**config.mk**
```make
export PLATFORM = asap7
export DESIGN_NAME = alu_issue_ctrl_flat
export DESIGN_NICKNAME = d
export VERILOG_FILES = /design/src/rtl/alu_pkg.sv /design/src/rtl/alu_issue_ctrl_if.sv /design/src/rtl/alu_regfile.sv /design/src/rtl/alu_issue_ctrl.sv /design/src/flat_wrapper.sv
export SDC_FILE = /design/constraint.sdc
export NUM_CORES = 1
export LEC_CHECK = 0
export BUFFER_PORTS_ARGS = -buffer_cell BUFx2_ASAP7_75t_R
export CORE_MARGIN = 1.5
export CORE_UTILIZATION = 31
export CORNER = BC
export CTS_CLUSTER_SIZE = 30
export DETAILED_ROUTE_END_ITERATION = 10
export PLACE_DENSITY = 0.56
export REMOVE_ABC_BUFFERS = 1
export SLEW_MARGIN = 15
export SYNTH_ARGS = -nofsm -noshare
export SYNTH_HDL_FRONTEND = slang
export SYNTH_SLANG_ARGS = --single-unit
```
**constraint.sdc**
```tcl
# times in ps, capacitances in fF
create_clock -name clk -period 485 [get_ports clk]
set_clock_uncertainty 15 [all_clocks]
set_input_delay 97 -clock clk [delete_from_list [all_inputs] [get_ports clk]]
set_output_delay 97 -clock clk [all_outputs]
set_load 3 [all_outputs]
```
**src/rtl/alu_pkg.sv**
```systemverilog
// Shared opcodes, FSM encoding and widths for the ALU issue controller slice.
package alu_pkg;

  localparam int unsigned ALU_DATA_W = 4;
  localparam int unsigned OP_W       = 3;

  localparam logic [OP_W-1:0] OP_ADD = 3'b000;
  localparam logic [OP_W-1:0] OP_SUB = 3'b001;
  localparam logic [OP_W-1:0] OP_AND = 3'b010;
  localparam logic [OP_W-1:0] OP_OR  = 3'b011;
  localparam logic [OP_W-1:0] OP_XOR = 3'b100;
  localparam logic [OP_W-1:0] OP_SHL = 3'b101;
  localparam logic [OP_W-1:0] OP_SHR = 3'b110;
  localparam logic [OP_W-1:0] OP_NOT = 3'b111;

  typedef enum logic [1:0] {
    IDLE = 2'd0,
    EXEC = 2'd1,
    RESP = 2'd2
  } state_t;

  // Only add/sub update the sticky carry flag.
  function automatic logic op_sets_carry(input logic [OP_W-1:0] op);
    return (op == OP_ADD) || (op == OP_SUB);
  endfunction

endpackage

```
**src/rtl/alu_issue_ctrl_if.sv**
```systemverilog
// Instruction request and result response handshakes of the issue controller.
interface alu_issue_ctrl_if
  import alu_pkg::*;
#(
  parameter int unsigned DATA_W = ALU_DATA_W,
  parameter int unsigned AW     = 2
);

  logic              instr_valid;
  logic              instr_ready;
  logic [OP_W-1:0]   instr_op;
  logic [AW-1:0]     instr_rd;
  logic [AW-1:0]     instr_rs1;
  logic [AW-1:0]     instr_rs2;

  logic              res_valid;
  logic              res_ready;
  logic [DATA_W-1:0] res_data;
  logic [AW-1:0]     res_rd;
  logic              res_carry;

  // Upstream issuer / downstream consumer side.
  modport master (
    output instr_valid, instr_op, instr_rd, instr_rs1, instr_rs2, res_ready,
    input  instr_ready, res_valid, res_data, res_rd, res_carry
  );

  // Controller side.
  modport slave (
    input  instr_valid, instr_op, instr_rd, instr_rs1, instr_rs2, res_ready,
    output instr_ready, res_valid, res_data, res_rd, res_carry
  );

endinterface

```
**src/rtl/alu_regfile.sv**
```systemverilog
// Operand register file: two async read ports, host and writeback write ports.
module alu_regfile #(
  parameter  int unsigned DATA_W = 4,
  parameter  int unsigned NREGS  = 4,
  localparam int unsigned AW     = $clog2(NREGS)
) (
  input  logic              clk,
  input  logic              rst_n,
  input  logic [AW-1:0]     ra1,
  input  logic [AW-1:0]     ra2,
  output logic [DATA_W-1:0] rd1,
  output logic [DATA_W-1:0] rd2,
  input  logic              host_we,
  input  logic [AW-1:0]     host_addr,
  input  logic [DATA_W-1:0] host_data,
  input  logic              wb_we,
  input  logic [AW-1:0]     wb_addr,
  input  logic [DATA_W-1:0] wb_data
);

  logic [DATA_W-1:0] mem [NREGS];

  assign rd1 = mem[ra1];
  assign rd2 = mem[ra2];

  // Writeback is assigned last so it wins an address collision with the host.
  always_ff @(posedge clk or negedge rst_n) begin
    if (!rst_n) begin
      for (int unsigned i = 0; i < NREGS; i++) mem[i] <= '0;
    end else begin
      if (host_we) mem[host_addr] <= host_data;
      if (wb_we)   mem[wb_addr]   <= wb_data;
    end
  end

endmodule

```
**src/rtl/alu_issue_ctrl.sv**
```systemverilog
// Issue/writeback sequencer around an external combinational ALU.
module alu_issue_ctrl
  import alu_pkg::*;
#(
  parameter  int unsigned DATA_W = ALU_DATA_W,
  parameter  int unsigned NREGS  = 4,
  localparam int unsigned AW     = $clog2(NREGS)
) (
  input  logic              clk,
  input  logic              rst_n,
  input  logic              wr_en,
  input  logic [AW-1:0]     wr_addr,
  input  logic [DATA_W-1:0] wr_data,
  alu_issue_ctrl_if.slave   bus,
  output logic [DATA_W-1:0] alu_a,
  output logic [DATA_W-1:0] alu_b,
  output logic [OP_W-1:0]   alu_sel,
  input  logic [DATA_W-1:0] alu_result,
  input  logic              alu_carry,
  output logic              carry_flag
);

  state_t            state, next_state;
  logic              accept_c;
  logic              ready_q, valid_q;
  logic [AW-1:0]     rd_q;
  logic [DATA_W-1:0] res_data_q;
  logic              res_carry_q;
  logic [DATA_W-1:0] rs1_val, rs2_val;

  alu_regfile #(.DATA_W(DATA_W), .NREGS(NREGS)) u_rf (
    .clk       (clk),
    .rst_n     (rst_n),
    .ra1       (bus.instr_rs1),
    .ra2       (bus.instr_rs2),
    .rd1       (rs1_val),
    .rd2       (rs2_val),
    .host_we   (wr_en),
    .host_addr (wr_addr),
    .host_data (wr_data),
    .wb_we     (state == EXEC),
    .wb_addr   (rd_q),
    .wb_data   (alu_result)
  );

  always_ff @(posedge clk or negedge rst_n) begin
    if (!rst_n) state <= IDLE;
    else        state <= next_state;
  end

  always_comb begin
    next_state = state;
    accept_c   = 1'b0;
    case (state)
      IDLE: if (bus.instr_valid && ready_q) begin
        accept_c   = 1'b1;
        next_state = EXEC;
      end
      EXEC: next_state = RESP;
      RESP: if (bus.res_ready) next_state = IDLE;
      default: next_state = IDLE;
    endcase
  end

  // Handshake flags are flops so both stay low throughout reset.
  always_ff @(posedge clk or negedge rst_n) begin
    if (!rst_n) begin
      ready_q <= 1'b0;
      valid_q <= 1'b0;
    end else begin
      ready_q <= (next_state == IDLE);
      valid_q <= (next_state == RESP);
    end
  end

  // Operand issue: sampled from the register file only on acceptance.
  always_ff @(posedge clk or negedge rst_n) begin
    if (!rst_n) begin
      alu_a   <= '0;
      alu_b   <= '0;
      alu_sel <= '0;
      rd_q    <= '0;
    end else if (accept_c) begin
      alu_a   <= rs1_val;
      alu_b   <= rs2_val;
      alu_sel <= bus.instr_op;
      rd_q    <= bus.instr_rd;
    end
  end

  // Result capture at the closing edge of EXEC.
  always_ff @(posedge clk or negedge rst_n) begin
    if (!rst_n) begin
      res_data_q  <= '0;
      res_carry_q <= 1'b0;
      carry_flag  <= 1'b0;
    end else if (state == EXEC) begin
      res_data_q  <= alu_result;
      res_carry_q <= alu_carry;
      if (op_sets_carry(alu_sel)) carry_flag <= alu_carry;
    end
  end

  assign bus.instr_ready = ready_q;
  assign bus.res_valid   = valid_q;
  assign bus.res_data    = res_data_q;
  assign bus.res_rd      = rd_q;
  assign bus.res_carry   = res_carry_q;

endmodule

```
**src/flat_wrapper.sv**
```systemverilog
// flat-port wrapper written by rule: the top's interface ports become plain ports
module alu_issue_ctrl_flat import alu_pkg::*;
#(
  parameter  int unsigned DATA_W = ALU_DATA_W,
  parameter  int unsigned NREGS  = 4,
  localparam int unsigned AW     = $clog2(NREGS)
)
  (clk, rst_n, wr_en, wr_addr, wr_data, alu_a, alu_b, alu_sel, alu_result, alu_carry, carry_flag, bus_instr_valid, bus_instr_op, bus_instr_rd, bus_instr_rs1, bus_instr_rs2, bus_res_ready, bus_instr_ready, bus_res_valid, bus_res_data, bus_res_rd, bus_res_carry);
  alu_issue_ctrl_if #(.DATA_W(DATA_W), .AW((2))) bus_i ();
  input  logic clk;
  input  logic rst_n;
  input  logic wr_en;
  input  logic [AW-1:0] wr_addr;
  input  logic [DATA_W-1:0] wr_data;
  output logic [DATA_W-1:0] alu_a;
  output logic [DATA_W-1:0] alu_b;
  output logic [OP_W-1:0] alu_sel;
  input  logic [DATA_W-1:0] alu_result;
  input  logic alu_carry;
  output logic carry_flag;
  input wire logic [$bits(bus_i.instr_valid)-1:0] bus_instr_valid;
  input wire logic [$bits(bus_i.instr_op)-1:0] bus_instr_op;
  input wire logic [$bits(bus_i.instr_rd)-1:0] bus_instr_rd;
  input wire logic [$bits(bus_i.instr_rs1)-1:0] bus_instr_rs1;
  input wire logic [$bits(bus_i.instr_rs2)-1:0] bus_instr_rs2;
  input wire logic [$bits(bus_i.res_ready)-1:0] bus_res_ready;
  output wire logic [$bits(bus_i.instr_ready)-1:0] bus_instr_ready;
  output wire logic [$bits(bus_i.res_valid)-1:0] bus_res_valid;
  output wire logic [$bits(bus_i.res_data)-1:0] bus_res_data;
  output wire logic [$bits(bus_i.res_rd)-1:0] bus_res_rd;
  output wire logic [$bits(bus_i.res_carry)-1:0] bus_res_carry;
  assign bus_i.instr_valid = bus_instr_valid;
  assign bus_i.instr_op = bus_instr_op;
  assign bus_i.instr_rd = bus_instr_rd;
  assign bus_i.instr_rs1 = bus_instr_rs1;
  assign bus_i.instr_rs2 = bus_instr_rs2;
  assign bus_i.res_ready = bus_res_ready;
  assign bus_instr_ready = bus_i.instr_ready;
  assign bus_res_valid = bus_i.res_valid;
  assign bus_res_data = bus_i.res_data;
  assign bus_res_rd = bus_i.res_rd;
  assign bus_res_carry = bus_i.res_carry;
  alu_issue_ctrl #(.DATA_W(DATA_W), .NREGS(NREGS)) u_core (.clk(clk), .rst_n(rst_n), .wr_en(wr_en), .wr_addr(wr_addr), .wr_data(wr_data), .bus(bus_i), .alu_a(alu_a), .alu_b(alu_b), .alu_sel(alu_sel), .alu_result(alu_result), .alu_carry(alu_carry), .carry_flag(carry_flag));
endmodule
```
==> impl_results.md, run 1 <==
* Status: complete, no violations
* Cts hold-fix bufs at 0
* Vias per cell at ~6.9
* Final setup viols at 0
* Max-cap viol count at 0
* Worst-Margin Slew at 190 ps
* Count of state elements after synthesis at 38
* First-pass GRT wire length at around 1400 µm
* R2R cell count at 3
* Gpl congestion at around 0.55
* CP cell instances: INVx4 -> BUFx2
* TritonCTS Buffers at 5
* Post-CTS setup buffer count at 0
* Synth-to-Final Area Change at 14.3%
* Async set-reset flop share out of synthesis at 100%
* Vias in the first global route at 2581
* Main synth FF type: DFFASRHQNx1
* Avg Inst Size Synth at roughly 0.15 µm²
* M4 WL at 78 µm
* Hpwl dp at around 640 µm
* Drt pass-1 iters at 6
* IO Port Bufs at 45
* Die area at 200 µm²
* Post-synth top cells: 42 x INVx1, 38 x DFFASRHQNx1, 25 x OA31x2, 23 x AND4x1, 19 x NAND2x1
* Crit Reg-Reg Startpoint: u_core.state[1]$_DFF_PN0_
* Yosys warning count at 1
* WS Path Type: register to output pin
* Detailed-route wire length at around 860 µm
* Pwr Density at around 16000 mW/mm²
* WHS at about 33 ps
* I/O pin count at 46
* Layout Cells excl Fill at approximately 400
* Total Nets Final at ~350
* Most common cell in the netlist: INVx1
* R2r setup slk at ~200 ps
* Routed vias at roughly 2800
* Syn Inst Count at ~260
* Core Box Area at about 120 µm²
* Largest net degree at the start of global routing at 39
* Max VDD drop at about 5.1 mV
* CP Launch Type: register
* Design Power at 685 µW
* Setup_tns at 0 ps
* Starting density of the core at 32.0%
* Hold Crit Class: register to register
* Worst hold start: u_core.bus.res_carry$_DFFE_PN0P_
* Worst skew pair latency at between 40 and 50 ps
* FF-to-FF End: u_core.alu_b[0]$_DFFE_PN0P_
* GR Util All Layers at under 10%
* Residual DRC at 0
* Top cells by area, synth: DFFASRHQNx1 37%, OA31x2 14%, AO31x2 6.7%
* CTS tree: built
* Grt ovf at 0
* CTS max path bufs at 2
* Worst-path fanout max at 28
* Num Clock Sinks at 38
* Fin. max-slew vios at 0
* Post-synth cell types at 26
* Clk root buf: BUFx4
* M3 routed WL at between 300 and 400 µm
* Die X at between 10 and 15 µm
* Area share of the leading cell type in the synthesized netlist at between 30% and 40%
* Final Hold Vio Count at 0
* Die height at about 14 µm
* Share of cells above drive strength 1 at 37.3%
* Endpoint class of the critical path: output pin
* CP max stage cell: DFFASRHQNx1
* Fin crit period at 339 ps
* Worst EP required at between 300 and 400 ps
* Worst-path clk slew at between 15 and 20 ps
* Lkg Pwr at between 0.015 and 0.02 µW
* Ant diodes at 0
* Crit path largest cell delay at about 120 ps
* Rel. slew slack at between 40% and 50%
* Area of the mapped netlist at 38.5 µm²
* Dpl cells at a little under 400
* Cell Rows at 40
* # resized after CTS at 0
* Initial drt markers at 55
* Highest clock rate at slightly below 3 GHz
* Post-DRT Antenna Nets at 0
* Crit-path leading delay family: flip-flops
* Worst Hold End: u_core.bus.res_carry$_DFFE_PN0P_
* DRT M2 WL at 359 µm
* Placed Area at 43.3 µm²
* Register area share after synthesis at around 37%
* Synth area leader: DFFASRHQNx1
* Wirelength per Cell at roughly 2.1 µm
* Final period util at between 60% and 70%
* H-tree depth at 2
* Setup repair after global routing missed its margin: no
* Critical path buffers and inverters at 2
* Finished Cell Area at approximately 44 µm²
* Hold-critical path depth at 2
* CP Data Arrival Time at approximately 230 ps
[state kept, by name, indices dropped and copies added (netlist names)]
name,cells
u_core.bus.res_carry,1
u_core.alu_a,4
u_core.bus.instr_ready,1
u_core.alu_b,4
u_core.bus.res_data,4
u_core.alu_sel,3
u_core.u_rf.mem,16
u_core.state,2
u_core.carry_flag,1
u_core.bus.res_rd,2
[kinds of logic after synthesis]
| logic type | count (synthesis) | synth area share (%) |
|---|---|---|
| simple gates | 74 | 19.4 |
| flops | 38 | 37.4 |
| compound gates | 75 | 31.5 |
| buf+inv | 70 | 11.6 |
| other cells | 1 | 0.114 |
[per-layer routing]
layer,up-vias,global-route usage (%),share of wire [%]
M7,-,0,0
M6,0,0,0
M5,0,1.51,4.2
M4,26,1.98,9.1
M3,157,9.67,45
M2,1545,12.7,42
M1,1033,-,-
[worst max-delay path by stage]
stage                              startpoint                     endpoint  slack [ps]  cells after the start
floorplan           u_core.state[1]$_DFF_PN0_  u_core.alu_a[0]$_DFFE_PN0P_         235                      3
global placement    u_core.state[1]$_DFF_PN0_                bus_res_valid         199                      2
detailed placement  u_core.state[1]$_DFF_PN0_                bus_res_valid         197                      2
CTS                 u_core.state[1]$_DFF_PN0_                bus_res_valid         150                      2
global route        u_core.state[1]$_DFF_PN0_                bus_res_valid         141                      2
finish              u_core.state[1]$_DFF_PN0_                bus_res_valid         146                      2
[worst register-to-register path: stages, from the launching register on]
cell and delay (ps):
DFFASRHQNx1 114, INVx4 44, OR4x1 55, OA31x2 41
[cell type report]
| cell class | count | area, µm² |
|---|---|---|
| fillers | 605 | 76.1 |
| multi-input cells | 149 | 19.6 |
| tie cells | 38 | 1.66 |
| inverters | 44 | 2.03 |
| repair buffers | 45 | 3.28 |
| clock inverters | 1 | 0.0729 |
| flip-flops and latches | 38 | 14.4 |
| well taps | 80 | 2.33 |
| clock buffers | 7 | 0.656 |
[report_power, final]
part	switching (µW)	leakage [µW]	total [µW]	internal [µW]
registers	59.1	0.00443	263	203
clock network	40.5	0.000516	71.6	31.1
logic	175	0.0130	351	176
[layout by cell type, fill, tap and decap left out]
cell type,count
AND2x2,1
AND3x1,6
AND4x1,23
AND5x1,3
AO21x1,10
AO21x2,5
AO31x2,11
BUFx2,47
BUFx4,5
DFFASRHQNx1,38
INVx1,42
INVx3,1
INVx4,1
INVx5,1
NAND2x1,19
NAND3x1,1
OA211x2,16
OA21x2,7
OA31x2,25
OAI21x1,1
OR3x1,2
OR4x1,5
OR5x1,14
TIEHIx1,38
[per-stage QoR]
stage          util (%)  setup slack, ps
2_1_floorplan         -              235
4_1_cts            36.6              150
3_5_place_dp       36.0              197
6_report           36.6              146
3_3_place_gp       36.0              199
5_1_grt            36.6              141
Note: power is estimated with default switching activity, not from simulation.
==> run 2, diff against run 1 <==
Clock period 485 ps to 320 ps, I/O delays scaled along.
==> impl_results.md, run 2 (synthesis gave the netlist of run 1 again) <==
* Hold Crit Class: input port to register
* Lkg Pwr at 0.0184 µW (+2.2%)
* Layout Cells excl Fill at 405 (+0.75%)
* Dpl cells at 397 (+0.76%)
* M3 routed WL at 372 µm (-2.4%)
* Most frequent cells in the layout: 45 x BUFx2, 42 x INVx1, 38 x DFFASRHQNx1, 38 x TIEHIx1, 25 x OA31x2
* Max-cap viol count at 0 (unchanged)
* Routed vias at 2778 (+0.62%)
* Ant diodes at 0 (unchanged)
* Residual DRC at 0 (unchanged)
* Total Nets Final at 349 (+0.87%)
* CTS max path bufs at 2 (unchanged)
* Fin. max-slew vios at 0 (unchanged)
* Final Hold Vio Count at 0 (unchanged)
* Max reg flops at 16 (unchanged)
* Fin crit period at between 200 and 300 ps
* WHS at 22.5 ps (-10.7 ps)
* DRT M2 WL at 391 µm (+8.9%)
* CTS tree: built
* Setup repair after global routing missed its margin: no
* Placed Area at 43.5 µm² (+0.61%)
* Reg with most FFs: u_core.u_rf.mem
* Fin util at 36.9% (+0.30 points)
* Uppermost routed layer: M5
* Detailed-route wire length at 855 µm (unchanged)
* Final setup viols at 0 (unchanged)
* Endpoint class of the critical path: output pin
* Most common cell after layout, fill and taps aside: BUFx2
* WS Path Type: register to output pin
* Drt pass-1 iters at 4 (-2)
* Core Box Area at 120 µm² (unchanged)
* Worst-Margin Slew at 136 ps (-54.0 ps)
* Post-DRT Antenna Nets at 0 (unchanged)
* Hpwl dp at 642 µm (-0.25%)
* Starting density of the core at 32.0% (unchanged)
* Clk root buf: BUFx4
* Vias per cell at 6.86 (-0.13%)
* CP Data Arrival Time at 186 ps (-40 ps)
* IO Port Bufs at 45 (unchanged)
* Worst EP required at 241 ps (-132 ps)
* Cell Rows at 40 (unchanged)
* # resized after CTS at 0 (unchanged)
* Final period util at between 80 and 90%
* M4 WL at 52 µm (-33%)
* Highest clock rate at 3.77 GHz
* Synth-to-Final Area Change at 15.3%
* Largest net degree at the start of global routing at 39 (unchanged)
* GR Util All Layers at 5.08% (-0.18 points)
* Share of cells above drive strength 1 at 37.8% (+0.58 points)
* Cts hold-fix bufs at 0 (unchanged)
* Wirelength per Cell at 2.11 µm (-0.74%)
* First-pass GRT wire length at 1290 µm (-4.4%)
* TritonCTS Buffers at 5 (unchanged)
* Die X at 14.1 µm (unchanged)
* Rel. slew slack at 57.5% (+17 points)
* Pwr Density at 23800 mW/mm² (+53%)
* Vias in the first global route at 2462 (-4.6%)
* Num Clock Sinks at 38 (unchanged)
* Finished Cell Area at 44.4 µm² (+0.83%)
* Die area at 200 µm² (unchanged)
* Gpl congestion at 0.559 (+2.3%)
* Worst-path clk slew at 17 ps (about the same)
* CP Launch Type: register
* Post-CTS setup buffer count at 0 (unchanged)
* Grt ovf at 0 (unchanged)
* Die height at 14.1 µm (unchanged)
* I/O pin count at 46 (unchanged)
* Initial drt markers at 99 (+80%)
* H-tree depth at 2 (unchanged)
* Max VDD drop at 6.95 mV (+37%)
* Status: complete, no violations
* Setup_tns at 0 ps (unchanged)
* Worst skew pair latency at 42 ps (about the same)
* Worst-path fanout max at 13 (-54%)
## run 2: critical path, cell delays in order, from the launching register on
cell         delay [ps]
DFFASRHQNx1          68
INVx1                47
BUFx2                27
## run 2: worst paths after layout
kind	depth (start not counted)	slack, ps	to	startpoint
hold reg to reg	2	33	u_core.bus.res_data[0]$_DFFE_PN0P_	u_core.bus.res_data[0]$_DFFE_PN0P_
setup reg to reg	3	108	u_core.u_rf.mem[8]$_DFF_PN0_	u_core.bus.res_rd[0]$_DFFE_PN0P_
max in group asynchronous	1	233	u_core.bus.instr_ready$_DFF_PN0_	rst_n
min in group asynchronous	1	26	u_core.u_rf.mem[5]$_DFF_PN0_	rst_n
setup / recovery	2	55	bus_res_rd[1]	u_core.bus.res_rd[1]$_DFFE_PN0P_
hold / removal	3	23	u_core.state[1]$_DFF_PN0_	bus_res_ready
## run 2: metal layers
layer / GRT usage, % / vias to the layer above
M1: - / 1039
M2: 12.7 / 1577
M3: 9.26 / 138
M4: 1.56 / 24
M5: 1.47 / 0
M6: 0 / 0
M7: 0 / -
## run 2: cell type report
class / instances / area [µm²]
tie cells: 38 / 1.66
well taps: 80 / 2.33
clock buffers: 6 / 0.685
inverters: 44 / 2.03
repair buffers: 48 / 3.54
fillers: 585 / 75.8
multi-input cells: 149 / 19.6
clock inverters: 2 / 0.146
flip-flops and latches: 38 / 14.4
## run 2: where the power goes
| group | switching, µW | internal (µW) | total [µW] | leakage (µW) |
|---|---|---|---|---|
| sequential | 63.2 | 308 | 372 | 0.00443 |
| clock | 62.9 | 54.8 | 118 | 0.000631 |
| combinational | 295 | 271 | 566 | 0.0133 |
| total | 421 | 634 | 1050 | 0.0184 |
## run 2: stage by stage
stage / setup WS, ps / total power [µW]
floorplan: 69.9 / 811
global placement: 98.8 / 939
detailed placement: 95.5 / 943
CTS: 57.1 / 1060
global route: 47.4 / 1090
finish: 54.7 / 1050
==> run 3, diff against run 2 <==
Settings changed: ABC_AREA set to 1.
Clock period 320 ps to 250 ps, I/O delays scaled along.
==> impl_results.md, run 3 <==
* Status: complete, no violations
* Logic pwr share at 50.6% (-3.0 points)
* First-pass GRT wire length at 1220 µm (-5.6%)
* Worst-Margin Slew at 127 ps (-9.21 ps)
* FF-to-FF End: u_core.u_rf.mem[9]$_DFF_PN0_
* CP Launch Type: register
* Dpl cells at 439 (+11%)
* Synth area leader: DFFASRHQNx1
* Layout Cells excl Fill at 447 (+10%)
* Grt ovf at 0 (unchanged)
* Sequential share of power at 37.8% (+2.6 points)
* Max VDD drop at 9.48 mV (+36%)
* I/O pin count at 46 (unchanged)
* # resized after CTS at 0 (unchanged)
* GR Util All Layers at 4.82% (-0.26 points)
* Avg Inst Size Synth at 0.133 µm² (-11%)
* Max reg flops at 16 (unchanged)
* Setup_tns at 0 ps (unchanged)
* Endpoint class of the critical path: output pin
* IO Port Bufs at 45 (unchanged)
* Routed vias at 2541 (-8.5%)
* Starting density of the core at 31.9% (-0.11 points)
* Fin crit period at between 200 and 250 ps
* Max-cap viol count at 0 (unchanged)
* Top cells by area, synth: DFFASRHQNx1 38%, NAND2x1 15%, NAND3x1 11%
* Post-CTS setup buffer count at 0 (unchanged)
* R2R cell count at 6 (+3)
* CTS tree: built
* Hpwl dp at 588 µm (-8.4%)
* Setup repair after global routing missed its margin: no
* Worst-path fanout max at 5 (-8)
* Die height at 14.1 µm (-0.52%)
* Worst EP required at 185 ps (-56 ps)
* CP Launch Point: u_core.bus.res_rd[0]$_DFFE_PN0P_
* Final period util at between 90% and 100%
* Cell Rows at 40 (unchanged)
* Crit Reg-Reg Startpoint: u_core.state[1]$_DFF_PN0_
* Residual DRC at 0 (unchanged)
* Core Box Area at 119 µm² (-0.97%)
* Largest net degree at the start of global routing at 39 (unchanged)
* Highest clock rate at 4.42 GHz
* Fin. max-slew vios at 0 (unchanged)
* Reg with most FFs: u_core.u_rf.mem
* Most common cell after layout, fill and taps aside: NAND2x1
* Main synth FF type: DFFASRHQNx1
* Yosys warning count at 1 (unchanged)
* Clock power frac at 11.6% (+0.4 points)
* CP Data Arrival Time at 161 ps (-25 ps)
* WHS at 4.79 ps (-17.7 ps)
* Wirelength per Cell at 1.70 µm (-19%)
* Vias per cell at 5.68 (-17%)
* Most common cell in the netlist: NAND2x1
* Final setup viols at 0 (unchanged)
* Design Power at 1320 µW (+25%)
* H-tree depth at 2 (unchanged)
* Switch share at 44.4% (+4.5 points)
* Gpl congestion at 0.508 (-9.2%)
* CTS max path bufs at 2 (unchanged)
* Total Nets Final at 391 (+12%)
* Cts hold-fix bufs at 0 (unchanged)
* R2r setup slk at 44 ps (-64 ps)
* Final Hold Vio Count at 0 (unchanged)
* Pwr Density at 29100 mW/mm² (+22%)
* Post-synth top cells: 64 x NAND2x1, 44 x INVx1, 38 x DFFASRHQNx1, 27 x AO21x1, 25 x NAND3x1
* Post-synth cell types at 24 (-7.7%)
* Vias in the first global route at 2381 (-3.3%)
* Worst skew pair latency at 43 ps (about the same)
* P_int at 733 µW (+16%)
* Hold Crit Class: input port to register
* Worst Hold End: u_core.carry_flag$_DFFE_PN0P_
* Synth-to-Final Area Change at 19.2%
* Worst-path clk slew at 19 ps (+2 ps)
* Hold-critical path depth at 3 (unchanged)
* Fin util at 38.1% (+1.1 points)
* Die area at 198 µm² (-1.0%)
* Register area share after synthesis at 37.9% (+0.50 points)
* Async set-reset flop share out of synthesis at 100% (unchanged)
* Ant diodes at 0 (unchanged)
* Initial drt markers at 22 (-78%)
* Worst hold start: alu_carry
* Drt pass-1 iters at 2 (-2)
* Num Clock Sinks at 38 (unchanged)
* Post-DRT Antenna Nets at 0 (unchanged)
* Switching Power at 585 µW (+39%)
* Detailed-route wire length at 760 µm (-11%)
* TritonCTS Buffers at 5 (unchanged)
* Most frequent cells in the layout: 64 x NAND2x1, 45 x BUFx2, 44 x INVx1
* Die X at 14.1 µm (-0.52%)
* Share of cells above drive strength 1 at 23.2% (-15 points)
* Area share of the leading cell type in the synthesized netlist at 37.9% (+0.50 points)
* Syn Inst Count at 285 (+10%)
* Lkg Pwr at 0.0220 µW (+20%)
* Rel. slew slack at 60.4% (+2.9 points)
* Clk root buf: BUFx4
* Area of the mapped netlist at 38.0 µm² (-1.3%)
* Count of state elements after synthesis at 38 (unchanged)
* WS Path Type: register to output pin
## run 3: changes by cell type after synthesis, sizes merged, moves of 5 or more
cell / delta
AND2: +9
AND4: -23
AO21: +12
AO31: -11
AOI21: +17
BUF: -17
NAND2: +47
NAND3: +27
NOR2: +17
OA211: -16
OA31: -25
OR4: -5
OR5: -14
## run 3: logic make-up (layout without fill, tap and decap cells)
logic type | Yosys count | after routing | synth area share, %
DFF | 38 | 38 | 37.9
AOI/OAI and AO/OA | 61 | 61 | 16.7
and+or+nand+nor | 128 | 128 | 37.2
other | 1 | 38 | 0.115
buffers and inverters | 57 | 102 | 8.10
## run 3: worst max-delay path by stage
stage	endpoint	slack, ps	cells past startpoint
2_1_floorplan	u_core.u_rf.mem[12]$_DFF_PN0_	53	5
4_1_cts	bus_res_rd[0]	23	2
3_5_place_dp	u_core.u_rf.mem[9]$_DFF_PN0_	47	6
3_3_place_gp	u_core.u_rf.mem[9]$_DFF_PN0_	49	6
5_1_grt	bus_res_rd[0]	18	2
6_report	bus_res_rd[0]	24	2
## run 3: routing by layer
metal	GRT usage, %	vias to the layer above	wire length (µm)
M5	1.83	0	38
M6	0	0	0
M2	11.6	1391	335
M1	-	1016	-
M3	8.87	102	347
M7	0	-	0
M4	1.32	32	39
## run 3: final cells by class
type                       count  area [µm²]
sequential                    38        14.4
timing repair buffer          46        3.37
tie                           38        1.66
multi-input combinational    189        20.5
clock buffer                   6       0.685
inverter                      48        2.23
clock inverter                 2       0.146
fill                         643        73.7
tap                           80        2.33
## run 3: power groups by stage
stage / Combinational [µW] / Clock (µW) / Sequential, µW
floorplan: 528 / 0 / 504
global placement: 672 / 0 / 505
detailed placement: 673 / 0 / 506
CTS: 676 / 157 / 499
global route: 708 / 164 / 506
finish: 667 / 153 / 498
## run 3: critical path, cell delays in order, from the launching register on
cell and delay (ps):
DFFASRHQNx1 74, INVx2 22, BUFx2 21
## run 3: stage by stage
step                worst slack [ps]  area [µm²]
global route                    18.2        45.3
detailed placement              46.8        44.5
finish                          23.8        45.3
CTS                             23.4        45.3
global placement                48.9        44.5
floorplan                       52.9        38.8
